Note: the PDK is modified. The flow below ran on IHP SG13G2 with a modified .lib file, in which the cells' delays, pin capacitances and power were randomly rescaled. The results are therefore not those of the original IHP SG13G2. The other PDK files (.lef, .gds, wire RC) are unchanged.

===== src/rtl/pp_mac_scheduler.sv =====
// Log-domain multiply-accumulate sequencer: one tap beat per cycle through a shared
// partial-product register, one saturated window sum per output handshake. Macro PPS_RELU_EN clamps negative results to zero.
module pp_mac_scheduler #(
    parameter int ACC_W    = 32,
    parameter int MAX_TAPS = 9,
    parameter int CNT_W    = 4
) (
    input  logic             clk,
    input  logic             rst,
    input  logic             s_valid,
    output logic             s_ready,
    input  logic [7:0]       s_image,
    input  logic [3:0]       s_weight,
    input  logic             s_last,
    output logic             m_valid,
    input  logic             m_ready,
    output logic [ACC_W-1:0] m_data,
    output logic [CNT_W-1:0] m_count,
    output logic             m_ovf
);

    typedef enum logic [1:0] {IDLE, ACCUM, DRAIN, OUT} state_t;

    localparam logic [ACC_W-1:0] ACC_MAX = {1'b0, {(ACC_W-1){1'b1}}};
    localparam logic [ACC_W-1:0] ACC_MIN = {1'b1, {(ACC_W-1){1'b0}}};

    state_t             state_q, state_d;
    logic [ACC_W-1:0]   acc_q, acc_d;
    logic [CNT_W-1:0]   count_q, count_d;
    logic               ovf_q, ovf_d;
    logic               pp_valid_q, pp_valid_d;
    logic               pp_sign_q, pp_sign_d;
    logic [24:0]        pp_mag_q, pp_mag_d;
    logic               s_ready_q, s_ready_d;
    logic               m_valid_q, m_valid_d;

    logic               accept;
    logic               zero;
    logic [4:0]         shift;
    logic [24:0]        base;
    logic [CNT_W-1:0]   count_next;
    logic               last_beat;
    logic [ACC_W:0]     acc_ext, mag_ext, sum;

    assign s_ready = s_ready_q & rst;
    assign accept  = s_valid & s_ready;

    always_comb begin
        state_d    = state_q;
        acc_d      = acc_q;
        count_d    = count_q;
        ovf_d      = ovf_q;
        pp_valid_d = accept;
        pp_sign_d  = pp_sign_q;
        pp_mag_d   = pp_mag_q;

        zero       = (s_image[6:0] == 7'd0) | (s_weight[2:0] == 3'b111);
        shift      = {1'b0, s_image[6:3]} + {2'b00, s_weight[2:0]};
        base       = {21'd0, 1'b1, s_image[2:0]};
        count_next = count_q + 1'b1;
        last_beat  = s_last | (count_next == CNT_W'(MAX_TAPS));

        if (accept) begin
            pp_sign_d = s_image[7] ^ s_weight[3];
            pp_mag_d  = zero ? 25'd0 : (base << shift);
        end

        // One extra bit of headroom: the top two bits disagree exactly when the add overflowed
        acc_ext = {acc_q[ACC_W-1], acc_q};
        mag_ext = (ACC_W+1)'(pp_mag_q);
        sum     = pp_sign_q ? (acc_ext - mag_ext) : (acc_ext + mag_ext);
        if (pp_valid_q) begin
            if (sum[ACC_W] != sum[ACC_W-1]) begin
                acc_d = sum[ACC_W] ? ACC_MIN : ACC_MAX;
                ovf_d = 1'b1;
            end else begin
                acc_d = sum[ACC_W-1:0];
            end
        end

        case (state_q)
            IDLE, ACCUM: begin
                if (accept) begin
                    count_d = count_next;
                    state_d = last_beat ? DRAIN : ACCUM;
                end
            end
            DRAIN: state_d = OUT;
            OUT: begin
                if (m_ready) begin
                    state_d = IDLE;
                    acc_d   = '0;
                    count_d = '0;
                    ovf_d   = 1'b0;
                end
            end
            default: state_d = IDLE;
        endcase

        s_ready_d = (state_d == IDLE) || (state_d == ACCUM);
        m_valid_d = (state_d == OUT);
    end

    always_ff @(posedge clk) begin
        if (!rst) begin
            state_q    <= IDLE;
            acc_q      <= '0;
            count_q    <= '0;
            ovf_q      <= 1'b0;
            pp_valid_q <= 1'b0;
            pp_sign_q  <= 1'b0;
            pp_mag_q   <= '0;
            s_ready_q  <= 1'b1;
            m_valid_q  <= 1'b0;
        end else begin
            state_q    <= state_d;
            acc_q      <= acc_d;
            count_q    <= count_d;
            ovf_q      <= ovf_d;
            pp_valid_q <= pp_valid_d;
            pp_sign_q  <= pp_sign_d;
            pp_mag_q   <= pp_mag_d;
            s_ready_q  <= s_ready_d;
            m_valid_q  <= m_valid_d;
        end
    end

    assign m_valid = m_valid_q;
    assign m_count = m_valid_q ? count_q : '0;
    assign m_ovf   = m_valid_q & ovf_q;
`ifdef PPS_RELU_EN
    assign m_data  = (m_valid_q && !acc_q[ACC_W-1]) ? acc_q : '0;
`else
    assign m_data  = m_valid_q ? acc_q : '0;
`endif

endmodule


===== config.mk =====
export PLATFORM = ihp-sg13g2
export DESIGN_NAME = pp_mac_scheduler
export DESIGN_NICKNAME = d
export VERILOG_FILES = /design/src/rtl/pp_mac_scheduler.sv
export SDC_FILE = /design/constraint.sdc
export NUM_CORES = 1
export LEC_CHECK = 0
export BUFFER_PORTS_ARGS = -buffer_cell sg13g2_buf_2
export CORE_ASPECT_RATIO = 0.5
export CORE_UTILIZATION = 38
export CTS_CLUSTER_DIAMETER = 40
export DETAILED_ROUTE_END_ITERATION = 6
export GPL_ROUTABILITY_DRIVEN = 0
export LIB_FILES = /design/modified/sg13g2_stdcell_typ_1p20V_25C.lib
export SLEW_MARGIN = 20
export SYNTH_ARGS = -nofsm -noshare
export SYNTH_HDL_FRONTEND = slang
export SYNTH_SLANG_ARGS = --single-unit

===== constraint.sdc =====
create_clock -name clk -period 3.7 [get_ports clk]
set_input_delay 0.37 -clock clk [delete_from_list [all_inputs] [get_ports clk]]
set_output_delay 0.37 -clock clk [all_outputs]
set_load 0.1 [all_outputs]

===== ihp-sg13g2_excerpts/config.mk =====
# Excerpt of ihp-sg13g2/config.mk
# The design's config.mk overrides what is set with ?=.
export DONT_USE_CELLS += \
sg13g2_lgcp_1 \
sg13g2_sighold \
sg13g2_slgcp_1 \
sg13g2_dfrbp_2
export MIN_ROUTING_LAYER    ?= Metal2
export MAX_ROUTING_LAYER    ?= Metal5

===== ihp-sg13g2_excerpts/tech.lef =====
# Excerpt of ihp-sg13g2/lef/sg13g2_tech.lef
LAYER Metal1
  TYPE ROUTING ;
  DIRECTION HORIZONTAL ;
  PITCH 0.42 ;
  WIDTH 0.16 ;
END Metal1
LAYER Metal2
  TYPE ROUTING ;
  DIRECTION VERTICAL ;
  PITCH 0.48 ;
  WIDTH 0.20 ;
END Metal2
LAYER Metal3
  TYPE ROUTING ;
  DIRECTION HORIZONTAL ;
  PITCH 0.42 ;
  WIDTH 0.20 ;
END Metal3
LAYER Metal4
  TYPE ROUTING ;
  DIRECTION VERTICAL ;
  PITCH 0.48 ;
  WIDTH 0.20 ;
END Metal4
LAYER Metal5
  TYPE ROUTING ;
  DIRECTION HORIZONTAL ;
  PITCH 0.42 ;
  WIDTH 0.20 ;
END Metal5
# Excerpt of ihp-sg13g2/lef/sg13g2_stdcell.lef
SITE CoreSite
  CLASS CORE ;
  SIZE 0.48 BY 3.78 ;
END CoreSite

===== ihp-sg13g2_excerpts/setRC.tcl =====
# Excerpt of ihp-sg13g2/setRC.tcl
# Resistance in kohm and capacitance in pF, per um of wire. Final timing uses extracted values instead.
set_layer_rc -layer Metal2 -resistance 2.53519E-03 -capacitance 1.69121E-04
set_layer_rc -layer Metal3 -resistance 1.54329E-03 -capacitance 1.82832E-04
set_layer_rc -layer Metal4 -resistance 6.31424E-04 -capacitance 1.66454E-04
set_layer_rc -layer Metal5 -resistance 6.84051E-04 -capacitance 8.57431E-05
set_wire_rc -signal -resistance 2.07259E-03 -capacitance 1.73072E-04
set_wire_rc -clock -resistance 2.48603E-03 -capacitance 1.44812E-04

===== ihp-sg13g2_excerpts/modified/cells.lib =====
/* modified .lib: these are not the original PDK's values */
/* Excerpt of the modified library that the flow read. Cells: for some kinds of gate, the type with
   the most instances after synthesis (run 1). Some cells of the worst setup path after layout (run
   1) are included. Delay tables are given for some arcs of that path, cut to the rows and columns
   near its slews and loads. The other tables are samples, cut to their first index points. Other
   cells, attributes and tables are omitted. */
/* /design/modified/sg13g2_stdcell_typ_1p20V_25C.lib (modified) */
library (sg13g2_stdcell_typ_1p20V_25C) {
  delay_model : table_lookup;
  capacitive_load_unit (1,pf);
  leakage_power_unit : "1pW";
  time_unit : "1ns";
  voltage_unit : "1V";
  input_threshold_pct_fall : 50;
  input_threshold_pct_rise : 50;
  nom_voltage : 1.2;
  output_threshold_pct_fall : 50;
  output_threshold_pct_rise : 50;
  slew_lower_threshold_pct_fall : 20;
  slew_lower_threshold_pct_rise : 20;
  slew_upper_threshold_pct_fall : 80;
  slew_upper_threshold_pct_rise : 80;
  power_lut_template (POWER_7x7ds1) {
    variable_1 : input_transition_time;
    variable_2 : total_output_net_capacitance;
  }
  lu_table_template (TIMING_DELAY_7x7ds1) {
    variable_1 : input_net_transition;
    variable_2 : total_output_net_capacitance;
  }
  power_lut_template (passive_POWER_7x1ds1) {
    variable_1 : input_transition_time;
  }
  cell (sg13g2_a21oi_1) {
    area : 9.072;
    cell_leakage_power : 104.174;
    pin (Y) {
      direction : "output";
      function : "!((A1*A2)+B1)";
      timing () {
        related_pin : "A2";
        timing_sense : negative_unate;
        timing_type : combinational;
        cell_fall (TIMING_DELAY_7x7ds1) {
          index_1 ("0.0966, 0.174");
          index_2 ("0.001, 0.0234");
          values ( \
            "0.0797777, 0.193141", \
            "0.100601, 0.228715" \
          );
        }
      }
      internal_power () {
        related_pin : "B1";
        rise_power (POWER_7x7ds1) {
          index_1 ("0.0186, 0.0966, 0.174");
          index_2 ("0.001, 0.0234, 0.039");
          values ( \
            "0.00180792, 0.00216864, 0.00213536", \
            "0.00176, 0.00196801, 0.00200673", \
            "0.00188415, 0.00190629, 0.00195426" \
          );
        }
      }
    }
    pin (A1) {
      direction : "input";
      capacitance : 0.00346601;
    }
    pin (A2) {
      direction : "input";
      capacitance : 0.00350691;
    }
    pin (B1) {
      direction : "input";
      capacitance : 0.00331003;
    }
  }
  cell (sg13g2_and2_1) {
    area : 9.072;
    cell_leakage_power : 121.097;
    pin (X) {
      direction : "output";
      function : "(A*B)";
    }
    pin (A) {
      direction : "input";
      capacitance : 0.0029748;
    }
    pin (B) {
      direction : "input";
      capacitance : 0.00296726;
    }
  }
  cell (sg13g2_and4_1) {
    area : 14.5152;
    pin (X) {
      direction : "output";
      function : "(A*B*C*D)";
      timing () {
        related_pin : "A";
        timing_sense : positive_unate;
        timing_type : combinational;
        cell_rise (TIMING_DELAY_7x7ds1) {
          index_1 ("0.174, 0.3294, 0.6408");
          index_2 ("0.0234, 0.039, 0.0648");
          values ( \
            "0.232663, 0.27479, 0.341735", \
            "0.268636, 0.310976, 0.378099", \
            "0.323313, 0.365581, 0.432249" \
          );
        }
      }
    }
    pin (A) {
      direction : "input";
      capacitance : 0.00277263;
    }
    pin (B) {
      direction : "input";
      capacitance : 0.00292007;
    }
    pin (C) {
      direction : "input";
      capacitance : 0.00291469;
    }
    pin (D) {
      direction : "input";
      capacitance : 0.00292401;
    }
  }
  cell (sg13g2_buf_1) {
    area : 7.2576;
    cell_leakage_power : 84.9441;
    pin (X) {
      direction : "output";
      function : "A";
      timing () {
        related_pin : "A";
        timing_sense : positive_unate;
        timing_type : combinational;
        cell_rise (TIMING_DELAY_7x7ds1) {
          index_1 ("0.0966, 0.174, 0.3294, 0.6408");
          index_2 ("0.0234, 0.039");
          values ( \
            "0.155197, 0.20059", \
            "0.17761, 0.222917", \
            "0.210812, 0.256033", \
            "0.258968, 0.303802" \
          );
        }
      }
    }
    pin (A) {
      direction : "input";
      capacitance : 0.00271607;
    }
  }
  cell (sg13g2_dfrbpq_1) {
    area : 48.9888;
    cell_leakage_power : 372.677;
    pin (Q) {
      direction : "output";
      function : "IQ";
      timing () {
        related_pin : "CLK";
        timing_sense : non_unate;
        timing_type : rising_edge;
        cell_fall (TIMING_DELAY_7x7ds1) {
          index_1 ("0.0186, 0.0966");
          index_2 ("0.0234, 0.039");
          values ( \
            "0.246759, 0.287603", \
            "0.291287, 0.332292" \
          );
        }
      }
    }
    pin (CLK) {
      direction : "input";
      capacitance : 0.00304665;
      internal_power () {
        rise_power (passive_POWER_7x1ds1) {
          index_1 ("0.0186, 0.0966, 0.174");
          values ( \
            "0.00872697, 0.0084218, 0.00844265" \
          );
        }
      }
    }
    pin (D) {
      direction : "input";
      capacitance : 0.00156158;
    }
    pin (RESET_B) {
      direction : "input";
      capacitance : 0.00559533;
    }
    ff (IQ,IQN) {
      clear : "RESET_B'";
      clocked_on : "CLK";
      next_state : "D";
    }
  }
  cell (sg13g2_inv_1) {
    area : 5.4432;
    cell_leakage_power : 40.322;
    pin (Y) {
      direction : "output";
      function : "!(A)";
      timing () {
        related_pin : "A";
        timing_sense : negative_unate;
        timing_type : combinational;
        cell_rise (TIMING_DELAY_7x7ds1) {
          index_1 ("0.0186, 0.0966, 0.174");
          index_2 ("0.001, 0.0234, 0.039");
          values ( \
            "0.0170687, 0.0704644, 0.106354", \
            "0.0330617, 0.105725, 0.143044", \
            "0.0410512, 0.133655, 0.175327" \
          );
        }
      }
    }
    pin (A) {
      direction : "input";
      capacitance : 0.00312552;
    }
  }
  cell (sg13g2_mux2_1) {
    area : 18.144;
    cell_leakage_power : 263.583;
    pin (X) {
      direction : "output";
      function : "(!S*A0)+(S*A1)";
      timing () {
        related_pin : "A0";
        timing_sense : positive_unate;
        timing_type : combinational;
        cell_rise (TIMING_DELAY_7x7ds1) {
          index_1 ("0.0186, 0.0966, 0.174");
          index_2 ("0.001, 0.0234");
          values ( \
            "0.0715415, 0.135491", \
            "0.103701, 0.167952", \
            "0.125585, 0.190644" \
          );
        }
      }
    }
    pin (A0) {
      direction : "input";
      capacitance : 0.00314202;
    }
    pin (A1) {
      direction : "input";
      capacitance : 0.00325961;
    }
    pin (S) {
      direction : "input";
      capacitance : 0.00570685;
    }
  }
  cell (sg13g2_nand2_1) {
    area : 7.2576;
    cell_leakage_power : 101.557;
    pin (Y) {
      direction : "output";
      function : "!(A*B)";
    }
    pin (A) {
      direction : "input";
      capacitance : 0.00242418;
    }
    pin (B) {
      direction : "input";
      capacitance : 0.00250162;
    }
  }
  cell (sg13g2_nand3_1) {
    area : 9.072;
    pin (Y) {
      direction : "output";
      function : "!(A*B*C)";
      timing () {
        related_pin : "C";
        timing_sense : negative_unate;
        timing_type : combinational;
        cell_fall (TIMING_DELAY_7x7ds1) {
          index_1 ("0.0966, 0.174");
          index_2 ("0.001, 0.0234");
          values ( \
            "0.0779193, 0.210337", \
            "0.0938957, 0.235172" \
          );
        }
      }
    }
    pin (A) {
      direction : "input";
      capacitance : 0.00241901;
    }
    pin (B) {
      direction : "input";
      capacitance : 0.00252797;
    }
    pin (C) {
      direction : "input";
      capacitance : 0.0025025;
    }
  }
  cell (sg13g2_nor2_1) {
    area : 7.2576;
    cell_leakage_power : 53.071;
    pin (Y) {
      direction : "output";
      function : "!(A+B)";
    }
    pin (A) {
      direction : "input";
      capacitance : 0.00273661;
    }
    pin (B) {
      direction : "input";
      capacitance : 0.00262715;
    }
  }
  cell (sg13g2_nor4_2) {
    area : 21.7728;
    pin (Y) {
      direction : "output";
      function : "!(A+B+C+D)";
      timing () {
        related_pin : "C";
        timing_sense : negative_unate;
        timing_type : combinational;
        cell_rise (TIMING_DELAY_7x7ds1) {
          index_1 ("0.0186, 0.0966");
          index_2 ("0.001, 0.0468");
          values ( \
            "0.0997237, 0.399492", \
            "0.12553, 0.427966" \
          );
        }
      }
    }
    pin (A) {
      direction : "input";
      capacitance : 0.00518299;
    }
    pin (B) {
      direction : "input";
      capacitance : 0.00514544;
    }
    pin (C) {
      direction : "input";
      capacitance : 0.00510485;
    }
    pin (D) {
      direction : "input";
      capacitance : 0.00498057;
    }
  }
  cell (sg13g2_o21ai_1) {
    area : 9.072;
    cell_leakage_power : 100.046;
    pin (Y) {
      direction : "output";
      function : "!((A1+A2)*B1)";
      timing () {
        related_pin : "A1";
        timing_sense : negative_unate;
        timing_type : combinational;
        cell_rise (TIMING_DELAY_7x7ds1) {
          index_1 ("0.0966, 0.174");
          index_2 ("0.001, 0.0234, 0.039");
          values ( \
            "0.132534, 0.355884, 0.505504", \
            "0.158299, 0.394433, 0.544601" \
          );
        }
      }
      internal_power () {
        related_pin : "B1";
        rise_power (POWER_7x7ds1) {
          index_1 ("0.0186, 0.0966, 0.174");
          index_2 ("0.001, 0.0234, 0.039");
          values ( \
            "0.00224398, 0.00292447, 0.00291437", \
            "0.00204077, 0.00261173, 0.00266336", \
            "0.00223724, 0.00242005, 0.00260073" \
          );
        }
      }
    }
    pin (A1) {
      direction : "input";
      capacitance : 0.0028321;
    }
    pin (A2) {
      direction : "input";
      capacitance : 0.0028061;
    }
    pin (B1) {
      direction : "input";
      capacitance : 0.00269609;
    }
  }
  cell (sg13g2_or2_1) {
    area : 9.072;
    cell_leakage_power : 74.6817;
    pin (X) {
      direction : "output";
      function : "(A+B)";
    }
    pin (A) {
      direction : "input";
      capacitance : 0.00207375;
    }
    pin (B) {
      direction : "input";
      capacitance : 0.00192958;
    }
  }
  cell (sg13g2_or4_1) {
    area : 14.5152;
    pin (X) {
      direction : "output";
      function : "(A+B+C+D)";
      timing () {
        related_pin : "A";
        timing_sense : positive_unate;
        timing_type : combinational;
        cell_fall (TIMING_DELAY_7x7ds1) {
          index_1 ("0.0966, 0.174, 0.3294");
          index_2 ("0.001, 0.0234, 0.039");
          values ( \
            "0.176383, 0.248548, 0.283228", \
            "0.192061, 0.264746, 0.299133", \
            "0.215448, 0.28992, 0.324906" \
          );
        }
      }
    }
    pin (A) {
      direction : "input";
      capacitance : 0.00217379;
    }
    pin (B) {
      direction : "input";
      capacitance : 0.00209761;
    }
    pin (C) {
      direction : "input";
      capacitance : 0.00207009;
    }
    pin (D) {
      direction : "input";
      capacitance : 0.00200112;
    }
  }
  cell (sg13g2_tiehi) {
    area : 7.2576;
    cell_leakage_power : 65.034;
    pin (L_HI) {
      direction : "output";
      function : "1";
    }
  }
  cell (sg13g2_xnor2_1) {
    area : 14.5152;
    cell_leakage_power : 124.651;
    pin (Y) {
      direction : "output";
      function : "!(A^B)";
      timing () {
        related_pin : "A";
        timing_sense : non_unate;
        timing_type : combinational;
        cell_rise (TIMING_DELAY_7x7ds1) {
          index_1 ("0.0186, 0.0966");
          index_2 ("0.001, 0.0234, 0.039");
          values ( \
            "0.0440608, 0.150996, 0.223841", \
            "0.0663696, 0.177052, 0.250192" \
          );
        }
      }
    }
    pin (A) {
      direction : "input";
      capacitance : 0.00562179;
    }
    pin (B) {
      direction : "input";
      capacitance : 0.00508831;
    }
  }
}

Results with the modified .lib:
=== After elaboration in Yosys (flattened, before gate mapping) ===
Cells that the tools add are included.

* Bitwise logic cells: 6
* Shift operators: 1
* Multiplexer cells: 20
* $add $sub $neg: 4
* Equality and inequality tests: 10
* Reduce and logical (&&, ||, !) cells: 7

{| class="wikitable"
|+ Operators by type and width
! cell !! number
|-
| 32-bit 2-to-1 mux || 6
|-
| 32-bit by 26-bit adder with 33-bit output || 1
|-
| 33-bit 2-to-1 mux || 1
|-
| 32-bit by 26-bit subtractor with 33-bit output || 1
|-
| 25-bit 2-to-1 mux || 1
|-
| 4-bit by 5-bit << shifter with 25-bit output || 1
|-
| 4-bit 2-to-1 mux || 3
|-
| 4-bit one-hot mux with 2 select lines || 1
|-
| 7-bit logical NOT || 1
|-
| 2-bit == test, second input constant || 3
|-
| 2-bit 2-to-1 mux || 3
|-
| 2-bit one-hot mux with 3 select lines || 1
|-
| 4-bit by 3-bit adder with 5-bit output || 1
|-
| 4-bit by 1-bit adder with 4-bit output, second input constant || 1
|-
| 2-bit by 1-bit == test with 1-bit output, second input constant || 2
|-
| 4-bit == test, second input constant || 1
|-
| 2-bit logical NOT || 2
|-
| 1-bit 2-to-1 mux || 4
|-
| 2-bit inequality test, second input constant || 2
|-
| 1-bit AND || 3
|-
| 3-bit == test, second input constant || 1
|-
| 3-bit AND reduction || 1
|-
| 1-bit OR || 2
|-
| 2-bit nonzero test || 1
|-
| 4 further kinds || 4
|}

* Word-level logic and storage cells: 57
* Register bits after elaboration: 68
* Input bits: 17
* Output and inout bits: 39

=== Longest topological paths before layout ===
Gate-level depths: netlist (run 1).

* Depth after elaboration: 8
* Mapped depth: 20
* Mapped depth without buffers: 13

=== Worst setup path before layout (run 1) ===
No wires, ideal clock.

* Path type: reg2reg
* Start: reg pp_mag_q[0]
* End: reg acc_q[0]
* Path buffers: 7
* Data required time: 3.547 ns
* Setup time: 0.153 ns
* Slack: 0.808 ns
* Arrival: 2.739 ns
* Stages on the path, launching flop included: 21
* Period minus slack after synthesis: 2.892 ns
* Cells stage by stage: dfrbpq_1 > buf_16 > or4_1 > buf_1 > nor4_2 > buf_2 > nand4_1 > buf_1 > o21ai_1 > a22oi_1 > a21o_1 > nor4_1 > a221oi_1 > and4_1 > buf_8 > nor4_1 > buf_2 > buf_4 > nor3_1 > o21ai_1 > a21oi_1

* Cells in the longest elaborated chain, start to end: 7
* Elaborated cells between the ends (all ways): 9
* Those cells by class: 2 x add/sub; 1 x eq/ne; 6 x mux

{| class="wikitable"
|+ RTL lines
! what !! RTL line !! text
|-
| from (decl) || 33 || <nowiki>logic [24:0] pp_mag_q, pp_mag_d;</nowiki>
|-
| from (signal assigned) || 122 || <nowiki>pp_mag_q <= pp_mag_d;</nowiki>
|-
| 32-bit by 26-bit adder with 33-bit output / 32-bit by 26-bit subtractor with 33-bit output (equally long branches) || 71 || <nowiki>sum = pp_sign_q ? (acc_ext - mag_ext) : (acc_ext + mag_ext);</nowiki>
|-
| 33-bit 2-to-1 mux * || 71 ||
|-
| 32-bit 2-to-1 mux / 1-bit inequality test (equally long branches) || 74, 73 ||
|-
| 32-bit 2-to-1 mux * || 73 || <nowiki>if (sum[ACC_W] != sum[ACC_W-1]) begin</nowiki>
|-
| 32-bit 2-to-1 mux * || 72 || <nowiki>if (pp_valid_q) begin</nowiki>
|-
| 32-bit 2-to-1 mux || 90 || <nowiki>if (m_ready) begin</nowiki>
|-
| 32-bit 2-to-1 mux * || 81 || <nowiki>case (state_q)</nowiki>
|-
| to (signal assigned) || 107 || <nowiki>acc_q <= '0;</nowiki>
|-
| to (signal assigned) || 117 || <nowiki>acc_q <= acc_d;</nowiki>
|-
| to (decl) || 28 || <nowiki>logic [ACC_W-1:0] acc_q, acc_d;</nowiki>
|}

Mark *: on every way between the ends. The rest lies on a longest branch, timed or not.
A chain may end at the register's enable or synchronous reset.

=== Worst setup path after layout (run 1) ===
* Start: reg pp_mag_q[1]
* End: reg acc_q[29]

The elaborated chain is that of the path after synthesis.

=== Cells and area after synthesis (run 1), for the excerpt's cell types ===
{| class="wikitable"
|+ Instances and area
! cell !! number !! area of all instances (sq um)
|-
| o21ai_1 || 103 || 934.4
|-
| nor2_1 || 102 || 740.3
|-
| a21oi_1 || 82 || 743.9
|-
| buf_1 || 80 || 580.6
|-
| nand2_1 || 80 || 580.6
|-
| dfrbpq_1 || 68 || 3331.2
|-
| and2_1 || 62 || 562.5
|-
| inv_1 || 50 || 272.2
|-
| xnor2_1 || 44 || 638.7
|-
| nand3_1 || 44 || 399.2
|-
| or2_1 || 15 || 136.1
|-
| mux2_1 || 14 || 254.0
|-
| or4_1 || 9 || 130.6
|-
| nor4_2 || 6 || 130.6
|-
| and4_1 || 2 || 29.0
|-
| tiehi || 1 || 7.3
|-
| types not in the excerpt (18) || 268 || 3019.4
|-
| all cells || 1030 || 12490.5
|}

=== Slew, load and delay along the final worst setup path (run 1) ===
With extracted wires. A load is pins plus wire; the timer also models wire resistance, so a delay can differ from the table's value at that load.

* Path type: reg2reg
* Clock arrival at the launching flip-flop: 0.3312 ns

{| class="wikitable"
|+ Arcs
! cell !! pins !! edges !! input wire delay (ns) !! slew at the input (ns) !! load (pF) !! cell delay (ns)
|-
| dfrbpq_1 || CLK->Q || rise->fall || 0.0000 || 0.0306 || 0.0379 || 0.2913
|-
| or4_1 || B->X || fall->fall || 0.0004 || 0.1429 || 0.0217 || 0.2492
|-
| nor4_2 || C->Y || fall->rise || 0.0003 || 0.0889 || 0.0158 || 0.2204
|-
| buf_1 || A->X || rise->rise || 0.0003 || 0.2084 || 0.0321 || 0.2101
|-
| a21oi_1 || A2->Y || rise->fall || 0.0002 || 0.1426 || 0.0054 || 0.1162
|-
| nor4_1 || A->Y || fall->rise || 0.0000 || 0.0756 || 0.0142 || 0.3179
|-
| a21oi_1 || B1->Y || rise->fall || 0.0001 || 0.3223 || 0.0093 || 0.1320
|-
| or4_1 || A->X || fall->fall || 0.0000 || 0.1097 || 0.0036 || 0.1874
|-
| a21o_1 || B1->X || fall->fall || 0.0000 || 0.0363 || 0.0334 || 0.2032
|-
| a221oi_1 || B1->Y || fall->rise || 0.0009 || 0.1264 || 0.0117 || 0.2514
|-
| and4_1 || A->X || rise->rise || 0.0002 || 0.2308 || 0.0273 || 0.2561
|-
| nor2_2 || A->Y || rise->fall || 0.0004 || 0.1197 || 0.0375 || 0.1321
|-
| buf_1 || A->X || fall->fall || 0.0004 || 0.1040 || 0.0340 || 0.1743
|-
| o21ai_1 || A1->Y || fall->rise || 0.0004 || 0.1153 || 0.0038 || 0.1676
|-
| nand3_1 || C->Y || rise->fall || 0.0000 || 0.1180 || 0.0061 || 0.1130
|-
| a221oi_1 || B1->Y || fall->rise || 0.0001 || 0.0732 || 0.0057 || 0.1727
|}

* Arrival: 3.5299 ns
* Data required time: 3.8519 ns
* Slack: 0.3220 ns

Results with the modified .lib:
==> results of run 1 <==
per-layer routing:
layer	track usage, %	vias to the layer above	wire, um
Metal2	19.6	3309	14400
Metal5	0	-	0
Metal3	12.5	227	12100
Metal4	0.0650	0	1200
Metal1	-	3841	-
per-stage QoR:
step	util [%]	cells	instance area, sq um	hold WS (ns)	setup WS (ns)
3_3_place_gp	41.7	1146	13300	0.327	0.364
2_1_floorplan	-	1097	13000	0.310	0.808
4_1_cts	44.4	1175	14200	0.184	0.173
3_5_place_dp	41.7	1146	13300	0.331	0.190
6_report	44.5	1178	14200	0.219	0.322
5_1_grt	44.5	1178	14200	0.191	0.0265
how the worst max path moves through the flow:
stage,from,end,cells past startpoint
2_1_floorplan,pp_mag_q[0],acc_q[0],20
3_3_place_gp,pp_mag_q[1],acc_q[7],16
3_5_place_dp,pp_mag_q[1],acc_q[12],16
4_1_cts,pp_mag_q[1],acc_q[12],16
5_1_grt,pp_mag_q[1],acc_q[6],15
6_report,pp_mag_q[1],acc_q[29],15
cell type report:
type | instances | area (sq um)
fill | 1989 | 17700
multi-input combinational | 815 | 8060
sequential | 68 | 3330
timing repair buffer | 148 | 1180
clock buffer | 29 | 858
tie | 68 | 494
inverter | 50 | 272
layout by cell type (no fill, tap or decap), types with 16 or more instances in the layout:
| master | Yosys | final |
|---|---|---|
| nor4_1 | 16 | 16 |
| nand3_1 | 44 | 44 |
| buf_2 | 8 | 71 |
| and2_1 | 62 | 62 |
| dfrbpq_1 | 68 | 68 |
| nand2_1 | 80 | 80 |
| a21oi_1 | 82 | 82 |
| a21o_1 | 18 | 18 |
| buf_1 | 80 | 89 |
| nor2b_1 | 38 | 38 |
| buf_16 | 1 | 16 |
| nand2b_1 | 24 | 24 |
| o21ai_1 | 103 | 103 |
| xnor2_1 | 44 | 44 |
| a22oi_1 | 43 | 43 |
| nor2_1 | 102 | 102 |
| tiehi | 1 | 68 |
| nor3_1 | 31 | 31 |
| a221oi_1 | 22 | 22 |
| inv_1 | 50 | 50 |
| xor2_1 | 16 | 16 |
| nand4_1 | 23 | 23 |
power by group through the flow:
| stage | Clock (mW) | Combinational (mW) | Sequential, mW |
|---|---|---|---|
| after floorplan | 0 | 1.10 | 0.913 |
| final | 0.976 | 1.32 | 0.951 |
| after global routing | 1.02 | 1.46 | 0.963 |
| after CTS | 0.990 | 1.30 | 0.951 |
| after detailed placement | 0 | 1.29 | 0.959 |
| after global placement | 0 | 1.27 | 0.956 |
critical path: stages, from the launching register on:
cell and delay [ns]:
dfrbpq_1 0.29, or4_1 0.25, nor4_2 0.22, buf_1 0.21, a21oi_1 0.12, nor4_1 0.32
a21oi_1 0.13, or4_1 0.19, a21o_1 0.20, a221oi_1 0.25, and4_1 0.26, nor2_2 0.13
buf_1 0.17, o21ai_1 0.17, nand3_1 0.11, a221oi_1 0.17
kinds of logic after synthesis:
| kind of cell | count (synthesis) |
|---|---|
| and+or+nand+nor | 473 |
| AOI/OAI and AO/OA | 268 |
| buffers and inverters | 146 |
| DFF | 68 |
| xor gates and xnor gates | 60 |
| muxes | 14 |
| other | 1 |
state kept, by name, indices dropped and copies added, names as in the netlist:
name and cells:
acc_q 32, count_q 4, m_valid 1, ovf_q 1, pp_mag_q 25, pp_sign_q 1, pp_valid_q 1, s_ready_q 1
state_q 2
what timing repair did:
action                                  CTS  global route
endpoints found under the setup margin    0            21
setup buffers                             0             3
resized for setup                         0             1
==> impl_metrics.toml, run 1 <==
[power_and_ir_drop]
p_per_area_mw_per_mm2 = 229
switching_share_pct = 35.9
power_frac_clock_pct = 30.1
irDropWorstVdd_mv = 2.86
pwr-share-seq_pct = 29.3
p_leak_nw = 1260
p_int_mw = 2.08
power.switching_mw = 1.17
pwr-share-comb_pct = 40.6
finalPower_mw = 3.25

[setup_path]
crit_required_ns = 3.85
arrival_ns = 3.53
r2r_end = "acc_q[29]"
r2r_cells = 15
startpoint_type = "register"
critical_path.max_fanout = 8
r2r-start = "pp_mag_q[1]"
ff2ff_setup_slack_ns = 0.32
critical_path_class = "reg2reg"
endpoint_kind = "register"

[finish]
nets = 1185
area_delta_synth_final_pct = 13.7
drive_above_1_share_pct = 8.49
diodes = 0

[worst_hold_path]
hold_depth = 2
min_from = "m_ready"
worstHoldEndpoint = "m_valid"
min_path_type = "in2reg"

[floorplan]
die-width_um = 291
die_y_um = 163
core_sq_mm = 0.0319
n_tap_cell = 0
row_count = 33
dieArea_sq_mm = 0.0476
start_util_pct = 39.1
ios = 56

[route]
avgRoutedWirePerCell_um = 23.5
antenna_left = 0
drc = 0
finalWirelength_um = 27700
vias = 7377
drt-initial-drc-count = 385
viasPerCell = 6.26
drt_first_pass_iters = 5

[place]
dp_hpwl_um = 22500
port_buffers = 55

[sta]
finalCritPeriodShare_pct = 91.3
tightest_slew_ns = 0.409
finClkSkew_ns = 0.00775
fmaxAchievable_ghz = 0.296
report.final.hold_viol_count = 0
setup_violations = 0
drv_fanout = 1
slew_headroom_pct = 83.7
post-route-min-period_ns = 3.38
final.setup.tns_ns = 0
slew_viol_final = 0
grt_setup_unrepaired = "no"

[global_route]
grt_overflow = 0
grt_pass1_wl_um = 45600
grt_pass1_vias = 7373
grt_usage_pct = 7.85
grt_max_degree = 17
antenna_found_initial = 0

[synthesis]
synth-seq-cells = 68
synth_comb_area_leader = "simple AND/OR/NAND/NOR gates"
synth_area_sq_mm = 0.0125
yosysTopAreaCell = "dfrbpq_1"
ys.flop_type = "dfrbpq_1"
synth_top_area_share_pct = 26.7
synth.avg_cell_area_sq_um = 12.1
synth_common_cells = "o21ai_1 (103), nor2_1 (102), a21oi_1 (82)"
muxShareOfSynthArea_pct = 2.03
synth-xor-area-share_pct = 6.97
yosys_warnings = 1
synth-compound-area-share_pct = 21.6
yosysUniqueCellTypes = 34
synth.area.top_cells = "dfrbpq_1 (27%), o21ai_1 (7.5%), a21oi_1 (6.0%), nor2_1 (5.9%), xnor2_1 (5.1%)"
yosys.cell_count.top_type = "o21ai_1"
synthSimpleGateAreaFrac_pct = 34.0
yosysSeqAreaShare_pct = 26.7
netlist_instances = 1030

[clocking]
cts_tree = "built"
postCtsHoldBufs = 0
h-tree-depth = 4
root_buffer = "buf_8"
clkTransAtPathRegs_ns = 0.03
cts_buffers = 17
clk_latency_ns = 0.34
clk_path_buf_depth = 2
cts.sinks = 68

[run_status]
violations = "max-fanout violations"
status = "complete, but fails checks"

[job]
maxCapViolCount = 0
Power figures use the tool's default switching activity.
==> inputs of run 2 (changes only) <==
--- a/config.mk
+++ b/config.mk
@@ -12,7 +12,8 @@
 export DETAILED_ROUTE_END_ITERATION = 6
 export GPL_ROUTABILITY_DRIVEN = 0
 export LIB_FILES = /design/modified/sg13g2_stdcell_typ_1p20V_25C.lib
-export SLEW_MARGIN = 20
+export REMOVE_ABC_BUFFERS = 1
+export SLEW_MARGIN = 10
 export SYNTH_ARGS = -nofsm -noshare
 export SYNTH_HDL_FRONTEND = slang
 export SYNTH_SLANG_ARGS = --single-unit
Results with the modified .lib:
==> run 2 against run 1 <==
Net effect: the run still ends with max-fanout violations unresolved; clock power grew 0.6%; register-to-register slack got worse by 0.11 ns; largest power group unchanged; total power is 0.32% higher; sequential share of layout area shrank 0.11 points; critical endpoint is now acc_q[0]; core utilization is 0.20 points higher; clock skew shrank 0.00084 ns.
==> impl_metrics.toml, run 2 (same netlist as run 1, synthesis figures left out) <==
[route]
drt-initial-drc-count = 492
route.metal3.wl_um = 13700
finalWirelength_um = 28800
drt_first_pass_iters = 5
antenna_left = 0
avgRoutedWirePerCell_um = 24.3
vias = 7413
wl_metal4_um = 823
drc = 0
viasPerCell = 6.26
wl_metal2_um = 14200

[job]
maxCapViolCount = 0

[floorplan]
core_sq_mm = 0.0319
die_y_um = 163
start_util_pct = 39.1
ios = 56
dieArea_sq_mm = 0.0476
row_count = 33
die-width_um = 291
n_tap_cell = 0

[power_and_ir_drop]
p_int_mw = 2.08
p_per_area_mw_per_mm2 = 228
power.switching_mw = 1.17
irDropWorstVdd_mv = 7.58
switching_share_pct = 36.0
finalPower_mw = 3.26
p_leak_nw = 1240
power_frac_clock_pct = 30.2
pwr-share-comb_pct = 40.7
pwr-share-seq_pct = 29.1

[setup_path]
crit_required_ns = 3.86
r2r_cells = 16
cp.depth = 16
crit_chain = "or4_1, nor4_2, buf_1, nand3_1, a221oi_1, o21ai_1, nor3_1, nor4_1, a221oi_1, and4_1, nor4_1, buf_1, buf_1, nor3_1, o21ai_1, a21oi_1"
critical_path.max_fanout = 8
arrival_ns = 3.65
critical_path_class = "reg2reg"
cpMostUsedCell = "buf_1"
cp_slowest_cell = "dfrbpq_1"
endpoint_kind = "register"
max_stage_delay_ns = 0.30
path_delay_family = "simple AND/OR/NAND/NOR gates"
startpoint_type = "register"
crit_buf_inv = 3

[run_status]
status = "complete, but fails checks"
violations = "max-fanout violations"

[clocking]
cts.sinks = 68
postCtsHoldBufs = 0
clk_path_buf_depth = 2
cts_tree = "built"
h-tree-depth = 4
clkTransAtPathRegs_ns = 0.03
root_buffer = "buf_8"
cts_buffers = 17
clk_latency_ns = 0.34

[global_route]
grt_overflow = 0
gr-max-usage-layer = "Metal2"
grt_usage_pct = 7.99
grt_pass1_vias = 7298
grt_max_degree = 17
antenna_found_initial = 0
grt_pass1_wl_um = 45900
grt_use_metal2_pct = 18.7
use_metal4_pct = 0.0372
use_metal3_pct = 13.7

[sta]
setup_violations = 0
finClkSkew_ns = 0.00691
slew_headroom_pct = 83.8
drv_fanout = 1
tightest_slew_ns = 0.406
finalCritPeriodShare_pct = 94.2
fmaxAchievable_ghz = 0.287
post-route-min-period_ns = 3.49
report.final.hold_viol_count = 0
setup_slack_ns = 0.215
slew_viol_final = 0

[finish]
regMostFlops = "acc_q"
largestRegisters = "acc_q (32), pp_mag_q (25), count_q (4)"
diodes = 0
finalInstanceArea_sq_mm = 0.0143
area_delta_synth_final_pct = 14.2
largest_reg_flops = 32
utilization_pct = 44.7
drive_above_1_share_pct = 8.61
layout_commonest_cell = "o21ai_1"
nets = 1192
layout_common_cells = "o21ai_1 (103), nor2_1 (101), buf_1 (96), a21oi_1 (82), nand2_1 (80)"

[worst_hold_path]
min_path_type = "in2reg"
hold_depth = 2

[place]
port_buffers = 55
placed_area_sq_mm = 0.0133
pre_cts_ws_ns = 0.247
dp_hpwl_um = 23000
run 2: cell count changes in the layout (fill, tap and decap cells not counted), sizes merged:
cell,previous run,this run
buf,177,184
run 2: final cells by class:
type / count / area, sq um
clock buffer: 29 / 858
sequential: 68 / 3330
inverter: 50 / 272
multi-input combinational: 815 / 8080
fill: 2023 / 17600
timing repair buffer: 155 / 1230
tie: 68 / 494
run 2: power by group through the flow:
| stage | logic [mW] | registers [mW] | clock network [mW] |
|---|---|---|---|
| after global routing | 1.47 | 0.960 | 1.03 |
| after floorplan | 0.970 | 0.968 | 0 |
| after global placement | 1.27 | 0.954 | 0 |
| after CTS | 1.30 | 0.949 | 0.997 |
| final | 1.33 | 0.949 | 0.982 |
| after detailed placement | 1.29 | 0.956 | 0 |
run 2: what timing repair did:
action / CTS / global route
setup buffers: 0 / 6
resized for setup: 0 / 2
endpoints found under the setup margin: 0 / 26
run 2: final timing paths:
path	from	to	slack [ns]
max	pp_mag_q[1]	acc_q[0]	0.21
min	m_ready	m_valid	0.24
max reg2reg	pp_mag_q[1]	acc_q[0]	0.21
min reg2reg	ovf_q	ovf_q	0.34
run 2: per-layer routing:
layer	part of all wire (%)	vias to the layer above
Metal5	0.10	-
Metal4	2.9	4
Metal3	48	193
Metal2	49	3371
Metal1	-	3845
run 2: through the flow:
stage	cells	hold slack [ns]	TNS, ns
floorplan	1001	0.310	-5.27
global route	1185	0.216	-0.0118
global placement	1150	0.325	0
detailed placement	1150	0.338	0
finish	1185	0.243	0
CTS	1179	0.215	0
==> inputs of run 3 (changes only) <==
--- a/config.mk
+++ b/config.mk
@@ -5,12 +5,14 @@
 export SDC_FILE = /design/constraint.sdc
 export NUM_CORES = 1
 export LEC_CHECK = 0
+export ABC_AREA = 1
 export BUFFER_PORTS_ARGS = -buffer_cell sg13g2_buf_2
 export CORE_ASPECT_RATIO = 0.5
 export CORE_UTILIZATION = 38
 export CTS_CLUSTER_DIAMETER = 40
 export DETAILED_ROUTE_END_ITERATION = 6
 export GPL_ROUTABILITY_DRIVEN = 0
+export GPL_TIMING_DRIVEN = 0
 export LIB_FILES = /design/modified/sg13g2_stdcell_typ_1p20V_25C.lib
 export REMOVE_ABC_BUFFERS = 1
 export SLEW_MARGIN = 10
==> constraint.sdc (replaced) <==
create_clock -name clk -period 3.5 [get_ports clk]
set_input_delay 0.35 -clock clk [delete_from_list [all_inputs] [get_ports clk]]
set_output_delay 0.35 -clock clk [all_outputs]
set_load 0.1 [all_outputs]
Results with the modified .lib:
==> run 3 against run 2 <==
Net effect: the run still ends with max-fanout violations unresolved; wire length down 28%; hold slack worse by 0.035 ns; total power down 12%; clock power up 5%; synthesized cell count down 13%; sequential power down 2.7%; die area down 15%; setup slack better by 0.078 ns; largest power group is now the clock network.
==> impl_metrics.toml, run 3 <==
[sta]
tightest_slew_ns = 0.294
fmaxAchievable_ghz = 0.312
finClkSkew_ns = 0.0113
post-route-min-period_ns = 3.21
report.final.hold_viol_count = 0
drv_fanout = 1
slew_viol_final = 0
slew_headroom_pct = 88.3
finalCritPeriodShare_pct = 91.6
grt_setup_unrepaired = "yes"
setup_slack_ns = 0.293
setup_violations = 0

[synthesis]
synth_common_cells = "nand2_1 (271), inv_1 (163), o21ai_1 (71)"
synth-xor-area-share_pct = 8.88
synth_top_area_share_pct = 32.4
synthSimpleGateAreaFrac_pct = 34.3
yosysTopAreaCell = "dfrbpq_1"
yosys.cell_count.top_type = "nand2_1"
synth-compound-area-share_pct = 11.5
ys.flop_type = "dfrbpq_1"
netlist_instances = 896
yosysSeqAreaShare_pct = 32.4
synth.area.top_cells = "dfrbpq_1 (32%), nand2_1 (19%), inv_1 (8.6%), xnor2_1 (6.6%), o21ai_1 (6.3%)"
synth-seq-cells = 68
synth_area_sq_mm = 0.0103
yosys_warnings = 1
yosysUniqueCellTypes = 33
synth_comb_area_leader = "simple AND/OR/NAND/NOR gates"
synth.avg_cell_area_sq_um = 11.5
muxShareOfSynthArea_pct = 0.176

[setup_path]
startpoint_type = "register"
crit_required_ns = 3.71
cp_slowest_cell = "dfrbpq_2"
critical_path.max_fanout = 4
worstSetupStartpoint = "pp_mag_q[3]"
arrival_ns = 3.42
cpMostUsedCell = "nand2_2"
r2r-start = "pp_mag_q[3]"
max_stage_delay_ns = 0.24
endpoint_kind = "register"
critical_path_class = "reg2reg"

[floorplan]
start_util_pct = 39.1
row_count = 30
dieArea_sq_mm = 0.0405
core_sq_mm = 0.0263
n_tap_cell = 0
die_y_um = 151
ios = 56
die-width_um = 268

[clocking]
cts_buffers = 17
h-tree-depth = 4
cts.sinks = 68
clk_latency_ns = 0.34
clkTransAtPathRegs_ns = 0.03
clk_path_buf_depth = 2
root_buffer = "buf_8"
cts_tree = "built"

[route]
drt_first_pass_iters = 4
finalWirelength_um = 20800
wl_metal2_um = 11300
drt-initial-drc-count = 297
viasPerCell = 5.10
avgRoutedWirePerCell_um = 19.1
antenna_left = 0
vias = 5541
route.metal3.wl_um = 8940
drc = 0
wl_metal4_um = 533

[run_status]
violations = "max-fanout violations"
status = "complete, but fails checks"

[place]
pre_cts_ws_ns = -0.286
dp_hpwl_um = 16100
port_buffers = 55

[job]
maxCapViolCount = 0

[finish]
drive_above_1_share_pct = 13.3
layout_common_cells = "nand2_1 (270), inv_1 (163), o21ai_1 (71), tiehi (68), buf_2 (68)"
diodes = 0
largestRegisters = "acc_q (32), pp_mag_q (25), count_q (4)"
largest_reg_flops = 32
area_delta_synth_final_pct = 21.2
regMostFlops = "acc_q"
layout_commonest_cell = "nand2_1"
nets = 1094

[power_and_ir_drop]
irDropWorstVdd_mv = 6.09
p_leak_nw = 990
p_per_area_mw_per_mm2 = 230
finalPower_mw = 2.87

[global_route]
grt_max_degree = 17
grt_pass1_wl_um = 33300
grt_usage_pct = 6.82
grt_pass1_vias = 5398
grt_overflow = 0
antenna_found_initial = 0

[worst_hold_path]
min_from = "rst"
min_path_type = "in2reg"
run 3: cell types whose count changed in the layout (fill, tap and decap cells not counted), sizes merged, moves of 20 or more:
cell    change
and2       -50
nor2       -70
a22oi      -35
o21ai      -32
nor2b      -37
nand2     +205
a221oi     -21
a21oi      -44
buf        -31
nand4      -20
inv       +121
nor3       -25
nor4       -21
run 3: logic make-up after synthesis:
logic type,count (synthesis)
muxes,1
and+or+nand+nor,442
xor gates and xnor gates,63
other,1
AOI/OAI and AO/OA,121
buffers and inverters,200
DFF,68
run 3: report_power, final:
part	internal, mW	switching, mW
registers	0.889	0.0338
logic	0.407	0.511
clock network	0.686	0.340
run 3: area by class of cell:
type                       instances  area (sq um)
fill                            1652         13900
sequential                        68          3340
timing repair buffer             124          1170
clock buffer                      29           858
tie                               68           494
multi-input combinational        627          5660
inverter                         171           956
run 3: through the flow:
step	hold WS (ns)	utilization (%)	instance area [sq um]	cells	TNS (ns)
after global routing	0.202	47.4	12500	1087	-1.05
after detailed placement	0.354	42.6	11200	1031	-4.66
after floorplan	0.336	-	10400	934	0
after global placement	0.350	41.5	10900	989	0
final	0.208	47.4	12500	1087	0
after CTS	0.186	46.0	12100	1062	0
run 3: critical path, delay by kind of cell, from the launching register on:
| family | cells | cell delay, ns |
|---|---|---|
| AND/OR/NAND/NOR | 25 | 1.74 |
| XOR/XNOR | 1 | 0.07 |
| flip-flops | 1 | 0.24 |
| buffers and inverters | 10 | 0.60 |
| AO/OA/AOI/OAI | 3 | 0.45 |
run 3: worst paths after layout:
| kind | slack [ns] | depth (start not counted) | end |
|---|---|---|---|
| hold / removal | 0.21 | 3 | pp_mag_q[3] |
| setup / recovery | 0.29 | 39 | acc_q[29] |
| setup reg to reg | 0.29 | 39 | acc_q[29] |
| hold reg to reg | 0.36 | 4 | ovf_q |
run 3: timing repair:
action | 4_1_cts | 5_1_grt
pin swaps | 0 | 18
hold buffers | 0 | 0
setup buffers | 2 | 25
gates resized for setup | 0 | 30
endpoints found under the setup margin | 31 | 32
run 3: routing by layer:
layer / vias to the layer above / part of all wire (%) / global-route usage, %
Metal3: 109 / 43 / 11.0
Metal4: 8 / 2.6 / 0
Metal1: 3073 / - / -
Metal5: - / 0.21 / 0
Metal2: 2351 / 54 / 16.9
